File: src/rtl/serial_adder_pkg.sv
// Shared definitions for the bit-serial adder: state encoding, default width
// and the counter-width helper.
package serial_adder_pkg;

  localparam logic [1:0] S_IDLE = 2'b00;
  localparam logic [1:0] S_RUN  = 2'b01;
  localparam logic [1:0] S_DONE = 2'b10;

  localparam int unsigned DEFAULT_WIDTH = 8;

  // Bit counter width: max(1, ceil(log2(w))).
  function automatic int unsigned cnt_width(input int unsigned w);
    return (w <= 2) ? 1 : $clog2(w);
  endfunction

endpackage

File: src/rtl/serial_adder_lab001.sv
// lab001: the existing 1-bit full adder cell reused by the serial adder.
module lab001 (
  input  logic A,
  input  logic B,
  input  logic Ci,
  output logic S,
  output logic Co
);

  assign S  = A ^ B ^ Ci;
  assign Co = (A & B) | (Ci & (A ^ B));

endmodule

File: src/rtl/serial_adder.sv
// Bit-serial WIDTH-bit adder: feeds one operand bit per clock (LSB first) into
// the lab001 cell, with the carry held in a flip-flop between steps.
module serial_adder
  import serial_adder_pkg::*;
#(
  parameter int unsigned WIDTH = DEFAULT_WIDTH
) (
  input  logic             clk,
  input  logic             rst_n,
  input  logic             start,
  input  logic [WIDTH-1:0] a,
  input  logic [WIDTH-1:0] b,
  input  logic             ci,
  output logic             busy,
  output logic             done,
  output logic [WIDTH-1:0] sum,
  output logic             co
);

  localparam int unsigned         CNT_W    = cnt_width(WIDTH);
  localparam logic [CNT_W-1:0]    LAST_CNT = CNT_W'(WIDTH - 1);

  logic [1:0]       r_state;
  logic [WIDTH-1:0] r_sh_a;
  logic [WIDTH-1:0] r_sh_b;
  logic [WIDTH-1:0] r_sum;
  logic             r_carry;
  logic             r_co;
  logic [CNT_W-1:0] r_cnt;

  logic             w_s;
  logic             w_co;
  logic [WIDTH-1:0] w_sum_next;

  lab001 u_fa (
    .A  (r_sh_a[0]),
    .B  (r_sh_b[0]),
    .Ci (r_carry),
    .S  (w_s),
    .Co (w_co)
  );

  // New sum bit enters at the MSB so the LSB lands at bit 0 after WIDTH steps.
  always_comb begin
    w_sum_next            = r_sum >> 1;
    w_sum_next[WIDTH-1]   = w_s;
  end

  always_ff @(posedge clk or negedge rst_n) begin
    if (!rst_n) begin
      r_state <= S_IDLE;
      r_sh_a  <= '0;
      r_sh_b  <= '0;
      r_sum   <= '0;
      r_carry <= 1'b0;
      r_co    <= 1'b0;
      r_cnt   <= '0;
    end else begin
      case (r_state)
        S_IDLE: begin
          if (start) begin
            r_sh_a  <= a;
            r_sh_b  <= b;
            r_carry <= ci;
            r_cnt   <= '0;
            r_sum   <= '0;
            r_state <= S_RUN;
          end
        end
        S_RUN: begin
          r_sum   <= w_sum_next;
          r_carry <= w_co;
          r_sh_a  <= r_sh_a >> 1;
          r_sh_b  <= r_sh_b >> 1;
          r_cnt   <= r_cnt + CNT_W'(1);
          if (r_cnt == LAST_CNT) begin
            r_co    <= w_co;
            r_state <= S_DONE;
          end
        end
        S_DONE:  r_state <= S_IDLE;
        default: r_state <= S_IDLE;
      endcase
    end
  end

  assign busy = (r_state == S_RUN);
  assign done = (r_state == S_DONE);
  assign sum  = r_sum;
  assign co   = r_co;

endmodule

File: config.mk
export PLATFORM = asap7
export DESIGN_NAME = serial_adder
export DESIGN_NICKNAME = d
export VERILOG_FILES = /design/src/rtl/serial_adder_pkg.sv /design/src/rtl/serial_adder_lab001.sv /design/src/rtl/serial_adder.sv
export SDC_FILE = /design/constraint.sdc
export NUM_CORES = 1
export LEC_CHECK = 0
export ABC_AREA = 1
export CORE_UTILIZATION = 62
export CORNER = BC
export DETAILED_ROUTE_END_ITERATION = 7
export DONT_BUFFER_PORTS = 1
export HOLD_SLACK_MARGIN = 5.0
export PLACE_DENSITY = 0.77
export SETUP_SLACK_MARGIN = 15.0
export SYNTH_ARGS = -nofsm -noshare
export SYNTH_HDL_FRONTEND = slang
export SYNTH_SLANG_ARGS = --single-unit
File: constraint.sdc
# times in ps, capacitances in fF
create_clock -name clk -period 190 [get_ports clk]
set_clock_uncertainty 10 [all_clocks]
set_input_delay 38 -clock clk [delete_from_list [all_inputs] [get_ports clk]]
set_output_delay 38 -clock clk [all_outputs]
set_load 3 [all_outputs]
# Word level (Yosys, flattened, before mapping)
# Index checks and enable logic that the tools add are counted.
classes:
  bitwise_logic: 5
  muxes: 13
  eq_ne: 5
  n_addsub: 1
  reduce_logical: 5
op_table:
  columns: ["cell", "n"]
  rows:
  - ["$pmux 8 s2", 3]
  - ["$mux 8", 3]
  - ["$pmux 3 s2", 1]
  - ["$reduce_and 2->1", 3]
  - ["$mux 2", 2]
  - ["$pmux 2 s2", 1]
  - ["$add 3x1->3 const B", 1]
  - ["$eq 3x3->1 const B", 1]
  - ["$mux 3", 1]
  - ["$and 1x1->1", 2]
  - ["$eq 2x1->1 const B", 1]
  - ["$eq 2x2->1 const B", 1]
  - ["$logic_not 2->1", 1]
  - ["$ne 2x1->1 const B", 1]
  - ["$ne 2x2->1 const B", 1]
  - ["$pmux 1 s2", 1]
  - ["$reduce_bool 2->1", 1]
  - ["$xor 1x1->1", 2]
  - ["$mux 1", 1]
  - ["$or 1x1->1", 1]
totals:
  input_bits: 20
  register_bits: 31
  elab_cells: 36
  output_inout_bits: 11

# Longest topological paths before layout
# Gate-level depths: netlist of run 1.
logic_depth:
  depth_word: 4
  ltp_mapped: 6
  ltp_nobuf: 5

# Modules after synthesis
# From an unflattened synthesis of run 1, not the netlist that was laid out.
hier_totals:
  cells_unflattened: 184
  area_unflattened_um2: 26.769
modules_own_cells:
  columns: ["module", "cells_per_inst", "seq_area_each_um2", "n_inst", "area_each_um2"]
  rows:
  - ["serial_adder", 181, 11.751, 1, 26.419]
  - ["lab001", 3, 0.000, 1, 0.350]

# Least setup slack after synthesis of run 1
# OpenSTA, ideal clock, no wires.
synth_path:
  path_type: "flip-flop to flip-flop"
  from: "register r_state[1]"
  to: "register r_carry"
  synth_period_minus_slack_ps: 175.8
  path_buffers: 1
  arrival_ps: 150.8
  stages_incl_launch_ff: 6
  setup_slack_ps: 14.2
  path_cell_list: "DFFASRHQNx1 -> INVx4 -> AOI21x1 -> BUFx6f -> NOR2x1 -> AOI21x1"
synth_via:
  elab_chain_cells: 3
  elab_cells_between_ends: 6
synth_rtl:
  columns: ["element", "line_no", "rtl"]
  rows:
  - ["from (decl)", "serial_adder.sv:23", "logic [1:0] r_state;"]
  - ["from (signal assigned)", "serial_adder.sv:51", "r_state <= S_IDLE;"]
  - ["from (signal assigned)", "serial_adder.sv:67", "r_state <= S_RUN;"]
  - ["from (signal assigned)", "serial_adder.sv:78", "r_state <= S_DONE;"]
  - ["$eq 2x1->1 or $logic_not 2->1 (tied branches)", "serial_adder.sv:59", "case (r_state)"]
  - ["$reduce_bool 2->1 (no line) or $ne 2x2->1 (tied branches)", null, null]
  - ["$reduce_and 2->1 (no line)", null, null]
  - ["to (signal assigned)", "serial_adder.sv:64", "r_carry <= ci;"]
  - ["to (signal assigned)", "serial_adder.sv:72", "r_carry <= w_co;"]
  - ["to (decl)", "serial_adder.sv:27", "logic r_carry;"]
# Several ways; a longest one is shown, not always the timed one.
# A chain may end at the register's enable or synchronous reset.

# Worst setup path after layout of run 1
layout_path:
  from: "register r_state[0]"
  to: "output port done"
layout_via:
  elab_chain_cells: 1
layout_rtl:
  columns: ["element", "line_no", "rtl"]
  rows:
  - ["$eq 2x2->1", "serial_adder.sv:88", "assign done = (r_state == S_DONE);"]
  - ["to (decl)", "serial_adder.sv:15", "output logic done,"]
# Every way passes these cells.

==> results.cfg, run 1 <==
[critical_path]
cp.arrival_ps = 124
cp_max_fo = 4
slowest_stage = DFFASRHQNx1
crit_type = reg -> out
reg2regPathDepth = 5
start_kind = flop
cp_slowest_stage_delay_ps = 59
r2r-start = r_state[0]$_DFFE_PN0P_
required_ps = 142
rrSetupSlack_ps = 19
crit_chain = INVx2 > NOR2x2
rr_endpoint = r_carry$_DFFE_PN0P_
end_kind = output pin

[worst_hold_path]
hold_path.startpoint = a[7]
min_path_cells = 4
hp-class = in -> reg
whs_endpoint = r_sh_a[7]$_DFFE_PN0P_

[sta]
setup_tns_ps = 0
whs_ps = 7.76
max_freq_mhz = 5830
hold_viol_final = 0
drv_slew = 0
tightest_slew_ps = 103
rsz0062_at_grt = yes
setup_violations = 0
fin_crit_sh_pct = 90.3
fin_crit_ps = 172
fin_ws_ps = 18.4
relSlewSlack_pct = 67.8

[power_and_ir_drop]
p_leak_uw = 0.0142
p_total_uw = 1510
power_frac_comb_pct = 53.1
p_per_area_nw_per_um2 = 46200
intPower_uw = 801
p_seq_share_pct = 34.5
ir_worst_vdd_v = 0.0143
p_sw_uw = 707
swShare_pct = 46.9
clockPowerShare_pct = 12.4

[floorplanning]
placementRows = 23
coreArea_um2 = 40.2
die_h_um = 8.52
die-area_um2 = 72.7
die_width_um = 8.52
io_pins = 31
initial_core_util_pct = 65.6

[synthesis]
synthTopCellsByArea = DFFASRHQNx1 45%, NOR2x1 11%, NOR3x1 9.7%
ys_types = 21
yosysSeqAreaShare_pct = 44.5
yosys.area.top_type = DFFASRHQNx1
synth_top_area_share_pct = 44.5
ys_ff_latch = 31
syn_inst = 181
avgSynthCellArea_um2 = 0.146
ys_warn_count = 1
syn_area_um2 = 26.4

[final_layout]
regArea_um2 = 11.8
fillerInstances = 174
multiInputGateArea_um2 = 12.2
final_cell_mix = 42 x BUFx2, 33 x NOR2x1, 31 x DFFASRHQNx1, 31 x TIEHIx1, 29 x INVx1
antenna_cells = 0
drive_above_1_share_pct = 24.5
fin_nets = 277
area_delta_synth_final_pct = 23.8
layout_commonest_cell = BUFx2
final_util_pct = 81.2

[place]
place_ws_ps = 18.8
dp_hpwl_um = 306
gp_congestion = 0.524
io_buffers = 0

[detailed_routing]
avgRoutedWirePerCell_um = 1.51
dr.pass1.iters = 2
m3_length_um = 240
wl_um = 458
drcViolationCount = 0
drtIter0Drc = 6
wl_m4_um = 44
num_vias = 1755
viasPerCell = 5.79
wl_m2_um = 157
antenna_left = 0

[grt]
grt_pass1_wl_um = 772
first_global_vias = 1816
grt_usage_pct = 8.79
grt_max_degree = 32
grt-ovfl-total = 0

[job]
drv_cap = 0

[status]
outcome = finished, final reports clean

[clock_network]
cts_tree = built
cts_buffers = 5
cts.path.max_buffers = 2
clkTransAtPathRegs_ps = 24
cts.htree.levels = 2
clk_latency_ps = 38
cts.sink_count = 31
cts_root_buf = BUFx2
==> logic make-up after synthesis <==
kind of cell / share of synthesized area (%)
flip-flops: 44.5
AO/OA/AOI/OAI: 14.9
buffers and inverters: 9.28
AND/OR/NAND/NOR: 29.8
other: 0.166
XOR/XNOR: 0.608
adder cells (fa/ha/maj): 0.773
==> final cells by class <==
class,count,share of cell area (%)
clock buffer,7,2.37
clock inverter,1,0.223
inverter,32,4.60
multi-input combinational,108,37.4
sequential,31,36.0
tap,46,4.11
tie,31,4.15
timing repair buffer,47,11.2
==> how the worst max path moves through the flow <==
stage                                       from              endpoint  slack [ps]  depth (start not counted)
after floorplan           r_state[1]$_DFFE_PN0P_   r_carry$_DFFE_PN0P_          14                          5
after global routing      r_state[0]$_DFFE_PN0P_                  done          13                          2
after detailed placement  r_state[0]$_DFFE_PN0P_  r_cnt[0]$_DFFE_PN0P_          19                          4
after CTS                 r_state[0]$_DFFE_PN0P_   r_carry$_DFFE_PN0P_          14                          5
final                     r_state[0]$_DFFE_PN0P_                  done          18                          2
after global placement    r_state[0]$_DFFE_PN0P_  r_cnt[0]$_DFFE_PN0P_          22                          4
==> cell usage after synthesis <==
cell type    count
INVx2            1
OAI22x1         11
NOR2x1          34
NOR2x2           1
BUFx4f           1
XNOR2x2          1
BUFx2            3
AND2x2           1
FAx1             1
BUFx6f           3
NAND2x1         22
OAI21x1          3
AOI21x1         16
NOR3x1          16
BUFx3            2
NAND3x1          1
OA21x2           1
INVx4            2
DFFASRHQNx1     31
INVx1           29
TIEHIx1          1
==> flip-flops by register name, summed over array words and instances, names as in the netlist <==
register and count:
r_sh_a 8, r_sh_b 8, sum 8, r_cnt 3
r_state 2, co 1, r_carry 1
==> critical path, delay by kind of cell (launching register included) <==
family                 cells  cell delay [ps]
buffers and inverters      1               16
DFF                        1               59
and+or+nand+nor            1               12
==> routing by layer <==
layer	share of wire (%)	up-vias	track usage, %
M4	9.6	20	3.61
M2	34	961	17.8
M1	-	676	-
M3	52	98	18.5
M7	0	-	0
M6	0	0	0
M5	3.5	0	3.16
==> metrics by stage <==
step	cells	area, µm²
floorplan	211	27.7
global placement	255	28.7
detailed placement	255	28.7
CTS	301	32.3
global route	303	32.7
finish	303	32.7
==> power by group through the flow <==
stage | Clock (µW) | Sequential (µW) | Combinational (µW)
after CTS | 187 | 520 | 792
final | 188 | 520 | 801
after detailed placement | 0 | 530 | 758
after floorplan | 0 | 505 | 745
after global placement | 0 | 526 | 747
after global routing | 195 | 527 | 836
==> timing repair <==
action | 4_1_cts | 5_1_grt
hold endpoints to repair | 49 | 0
hold buffers | 37 | 0
gates resized for setup | 0 | 3
setup buffers | 1 | 2
endpoints found under the setup margin | 2 | 12
Note: power is estimated with default switching activity, not from simulation.
==> run 2: changes to the inputs <==
- ABC_AREA: 1 -> not set
==> results.cfg, run 2 <==
[power_and_ir_drop]
intPower_uw = 896
p_per_area_nw_per_um2 = 50500
swShare_pct = 38.6
clockPowerShare_pct = 12.7
p_sw_uw = 564
p_leak_uw = 0.0135
p_total_uw = 1460
power_frac_comb_pct = 53.6
p_seq_share_pct = 33.7
ir_worst_vdd_v = 0.0146

[sta]
max_freq_mhz = 5540
setup_tns_ps = 0
hold_viol_final = 0
fin_crit_ps = 180
rsz0062_at_grt = yes
fin_crit_sh_pct = 94.9
setup_violations = 0
tightest_slew_ps = 96.8
relSlewSlack_pct = 69.7
drv_slew = 0

[clock_network]
cts.path.max_buffers = 2
clk_latency_ps = 38
clkTransAtPathRegs_ps = 24
cts.htree.levels = 2
cts.sink_count = 31
cts_root_buf = BUFx2
cts_buffers = 5
cts_tree = built

[synthesis]
ys_types = 23
yosys.area_share.simple_pct = 11.1
yosys.area.top_type = DFFASRHQNx1
syn_inst = 156
synth.most_common_cell = DFFASRHQNx1
yosys-top-cells-count = 31 x DFFASRHQNx1, 30 x INVx1, 14 x AOI21x1, 14 x OA211x2, 14 x OR3x1
synthTopCellsByArea = DFFASRHQNx1 52%, AOI21x1 7.2%, OA211x2 7.2%
synthXorXnorAreaFrac_pct = 0
synth_comb_area_leader = compound AO/OA/AOI/OAI gates
ys_ff_latch = 31
ys.flop_type = DFFASRHQNx1
synthAdderAreaFrac_pct = 0.896
synth_compound_area_share_pct = 25.6
yosysSeqAreaShare_pct = 51.6
ys_warn_count = 1
synthArstFlopShare_pct = 100
synth_top_area_share_pct = 51.6
syn_area_um2 = 22.8
avgSynthCellArea_um2 = 0.146

[critical_path]
required_ps = 142
cp_slowest_stage_delay_ps = 53
rr_endpoint = r_sh_b[3]$_DFFE_PN0P_
cp.arrival_ps = 132
rrSetupSlack_ps = 14
crit_type = reg -> out
cp-startpoint = r_state[0]$_DFFE_PN0P_
end_kind = output pin
crit_end = busy
cp_max_fo = 2
r2r-start = r_state[0]$_DFFE_PN0P_
start_kind = flop
slowest_stage = DFFASRHQNx1
crit_chain = INVx3 > NAND2x2 > INVx4 > BUFx6f
reg2regPathDepth = 5

[place]
post_dp_cell_area_um2 = 25.0
gp_congestion = 0.486
dp_hpwl_um = 287
io_buffers = 0

[final_layout]
fin_nets = 243
antenna_cells = 0
final_util_pct = 81.2
fin_area_um2 = 28.9
area_delta_synth_final_pct = 26.9
final_cell_mix = 31 x DFFASRHQNx1, 31 x TIEHIx1, 30 x INVx1
fillerInstances = 153
drive_above_1_share_pct = 33.2

[detailed_routing]
num_vias = 1744
antenna_left = 0
drcViolationCount = 0
wl_um = 451
avgRoutedWirePerCell_um = 1.69
viasPerCell = 6.53
drtIter0Drc = 65
dr.pass1.iters = 2

[floorplanning]
die_h_um = 8.06
io_pins = 31
die_width_um = 8.06
die-area_um2 = 65.0
placementRows = 22
coreArea_um2 = 35.6
initial_core_util_pct = 64.0

[status]
outcome = finished, final reports clean

[grt]
grt-ovfl-total = 0
grt_pass1_wl_um = 758
first_global_vias = 1600
grt_usage_pct = 9.09
grt_max_degree = 32

[job]
drv_cap = 0

[worst_hold_path]
hp-class = in -> reg
hold_path.startpoint = start
## run 2: repair_timing
item | 4_1_cts | 5_1_grt
setup buffers | 13 | 2
gates resized for setup | 9 | 8
cloned | 1 | 0
pin swaps | 2 | 6
setup endpoints to repair | 17 | 20
endpoints found under the hold margin | 46 | 0
hold buffers | 17 | 0
## run 2: worst min path at each step
stage                            endpoint  slack, ps  cells past startpoint
CTS                 r_sh_b[7]$_DFFE_PN0P_          8                      3
floorplan                  co$_DFFE_PN0P_         11                      0
global route        r_sh_a[7]$_DFFE_PN0P_          9                      3
finish              r_sh_b[7]$_DFFE_PN0P_         10                      3
detailed placement     sum[5]$_DFFE_PN0P_         12                      0
global placement       sum[4]$_DFFE_PN0P_         12                      0
## run 2: stage by stage
stage | hold WS (ps) | worst slack (ps) | cells
floorplan | 11.1 | 15.8 | 186
global placement | 11.7 | 9.86 | 226
detailed placement | 11.6 | 6.92 | 226
CTS | 8.21 | 8.32 | 265
global route | 8.84 | 5.35 | 267
finish | 9.62 | 9.62 | 267
## run 2: area by class of cell
class | count | area (µm²) | share of cell area (%)
tie | 31 | 1.36 | 4.69
clock inverter | 1 | 0.0729 | 0.252
clock buffer | 7 | 0.773 | 2.67
timing repair buffer | 38 | 3.37 | 11.6
multi-input combinational | 82 | 8.73 | 30.2
tap | 44 | 1.28 | 4.44
inverter | 33 | 1.59 | 5.49
sequential | 31 | 11.8 | 40.6
## run 2: critical path: cells and delay by family, from the launching register on
| kind | cells | cell delay [ps] |
|---|---|---|
| flip-flops | 1 | 53 |
| buffers and inverters | 3 | 31 |
| AND/OR/NAND/NOR | 1 | 10 |
## run 2: cell families after synthesis
logic type               after synthesis
AO/OA/AOI/OAI                         52
buffers and inverters                 43
flip-flops                            31
AND/OR/NAND/NOR                       28
adder cells (fa/ha/maj)                1
other                                  1
## run 2: power by group through the flow
| stage | logic, µW | registers, µW | clock network (µW) |
|---|---|---|---|
| 3_3_place_gp | 644 | 501 | 0 |
| 4_1_cts | 747 | 492 | 185 |
| 5_1_grt | 815 | 498 | 190 |
| 2_1_floorplan | 633 | 488 | 0 |
| 6_report | 782 | 493 | 185 |
| 3_5_place_dp | 658 | 505 | 0 |
## run 2: metal layers
| metal | GRT usage, % | routed length, µm |
|---|---|---|
| M7 | 0 | 0 |
| M6 | 0 | 0 |
| M5 | 3.30 | 16 |
| M4 | 3.46 | 62 |
| M3 | 17.9 | 225 |
| M2 | 20.2 | 147 |
==> run 3: changes to the inputs <==
- CORE_UTILIZATION: 62 -> 66
- GPL_TIMING_DRIVEN: not set -> 0
- PLACE_DENSITY: 0.77 -> 0.82
- clock period: 190 -> 210 ps (I/O delays scaled with it)
==> results.cfg, run 3 (same netlist as run 2, synthesis figures left out) <==
[sta]
max_freq_mhz = 5220
hold_viol_final = 0
setup_violations = 0
tightest_slew_ps = 98.8
drv_slew = 0
fin_crit_sh_pct = 91.3
rsz0062_at_grt = yes
setup_tns_ps = 0
fin_ws_ps = 18.3
fin_crit_ps = 192
relSlewSlack_pct = 69.1

[detailed_routing]
antenna_left = 0
viasPerCell = 6.86
wl_um = 445
drcViolationCount = 0
drtIter0Drc = 27
avgRoutedWirePerCell_um = 1.79
dr.pass1.iters = 2
num_vias = 1709

[clock_network]
cts.path.max_buffers = 2
clkTransAtPathRegs_ps = 23
cts.sink_count = 31
cts_root_buf = BUFx2
clk_latency_ps = 37
cts_buffers = 5
cts_tree = built
cts.htree.levels = 2

[floorplanning]
die-area_um2 = 62.0
initial_core_util_pct = 68.9
coreArea_um2 = 33.1
io_pins = 31
die_width_um = 7.88
die_h_um = 7.88
placementRows = 21

[grt]
grt_max_degree = 32
grt-ovfl-total = 0
grt_usage_pct = 8.94
grt_pass1_wl_um = 692
first_global_vias = 1582

[critical_path]
end_kind = output pin
r2r-start = r_state[0]$_DFFE_PN0P_
start_kind = flop
cp_max_fo = 6
reg2regPathDepth = 6
rrSetupSlack_ps = 21
rr_endpoint = r_sh_b[4]$_DFFE_PN0P_
crit_type = reg -> out
required_ps = 158
cp.arrival_ps = 140

[place]
dp_hpwl_um = 293
place_ws_ps = 23.4
gp_congestion = 0.509
post_dp_cell_area_um2 = 25.3
io_buffers = 0

[worst_hold_path]
whs_endpoint = r_carry$_DFFE_PN0P_
min_path_cells = 3
hold_path.startpoint = ci
hp-class = in -> reg

[power_and_ir_drop]
p_leak_uw = 0.0128
p_sw_uw = 503
power_frac_comb_pct = 53.4
ir_worst_vdd_v = 0.0286
intPower_uw = 801
p_seq_share_pct = 33.9
clockPowerShare_pct = 12.7
p_per_area_nw_per_um2 = 47200
swShare_pct = 38.6

[final_layout]
fin_area_um2 = 27.6
drive_above_1_share_pct = 28.0
fin_nets = 227
antenna_cells = 0
area_delta_synth_final_pct = 21.1
final_cell_mix = 31 x DFFASRHQNx1, 31 x TIEHIx1, 30 x INVx1

[job]
drv_cap = 0

[status]
outcome = finished, final reports clean
[run 3: layer usage]
metal  vias up  global-route usage (%)  wire length [µm]
M7           -                       0                 0
M2         934                    20.0               144
M4          21                    3.68                63
M5           0                    3.10                14
M1         592                       -                 -
M6           0                       0                 0
M3         162                    17.6               224
[run 3: power by group through the flow]
stage          sequential, µW  combinational (µW)  clock (µW)
2_1_floorplan             442                 567           0
3_3_place_gp              448                 604           0
3_5_place_dp              450                 614           0
4_1_cts                   440                 663         167
5_1_grt                   446                 723         172
6_report                  441                 696         166
[run 3: layout make-up]
class                           instances  area [µm²]
Buffer                                 10        1.17
Clock buffer                            7       0.773
Clock inverter                          1      0.0729
Fill cell                             144        5.47
Inverter                               33        1.52
Multi-Input combinational cell         81        8.63
Sequential cell                        31        11.8
Tap cell                               42        1.22
Tie cell                               31        1.36
Timing Repair Buffer                   13        1.11
[run 3: worst max path at each step]
stage | to | slack, ps | cells after the start | from
after global routing | done | 14 | 4 | r_state[1]$_DFFE_PN0P_
after global placement | r_sh_b[5]$_DFFE_PN0P_ | 25 | 5 | r_state[1]$_DFFE_PN0P_
after detailed placement | r_sh_b[4]$_DFFE_PN0P_ | 23 | 5 | r_state[1]$_DFFE_PN0P_
final | done | 18 | 4 | r_state[1]$_DFFE_PN0P_
after CTS | done | 14 | 3 | r_state[0]$_DFFE_PN0P_
after floorplan | r_carry$_DFFE_PN0P_ | 32 | 5 | r_state[1]$_DFFE_PN0P_
[run 3: critical path: stages (launching register included)]
cell	delay [ps]
DFFASRHQNx1	47
BUFx3	19
INVx3	7
BUFx6f	13
AND2x4	15
[run 3: metrics by stage]
step	utilization [%]	total power [µW]	instances	hold slack [ps]
detailed placement	76.6	1060	228	15.7
CTS	81.8	1270	244	6.22
global route	83.5	1340	249	6.21
finish	83.5	1300	249	7.36
floorplan	-	1010	186	15.1
global placement	76.6	1050	228	15.7
[run 3: repair_timing]
action / in CTS / in global routing
hold buffers: 1 / 0
gates cloned: 1 / 0
setup endpoints to repair: 2 / 2
endpoints found under the hold margin: 31 / 0
gates resized for setup: 6 / 4
pin swaps: 1 / 1
setup buffers: 6 / 5
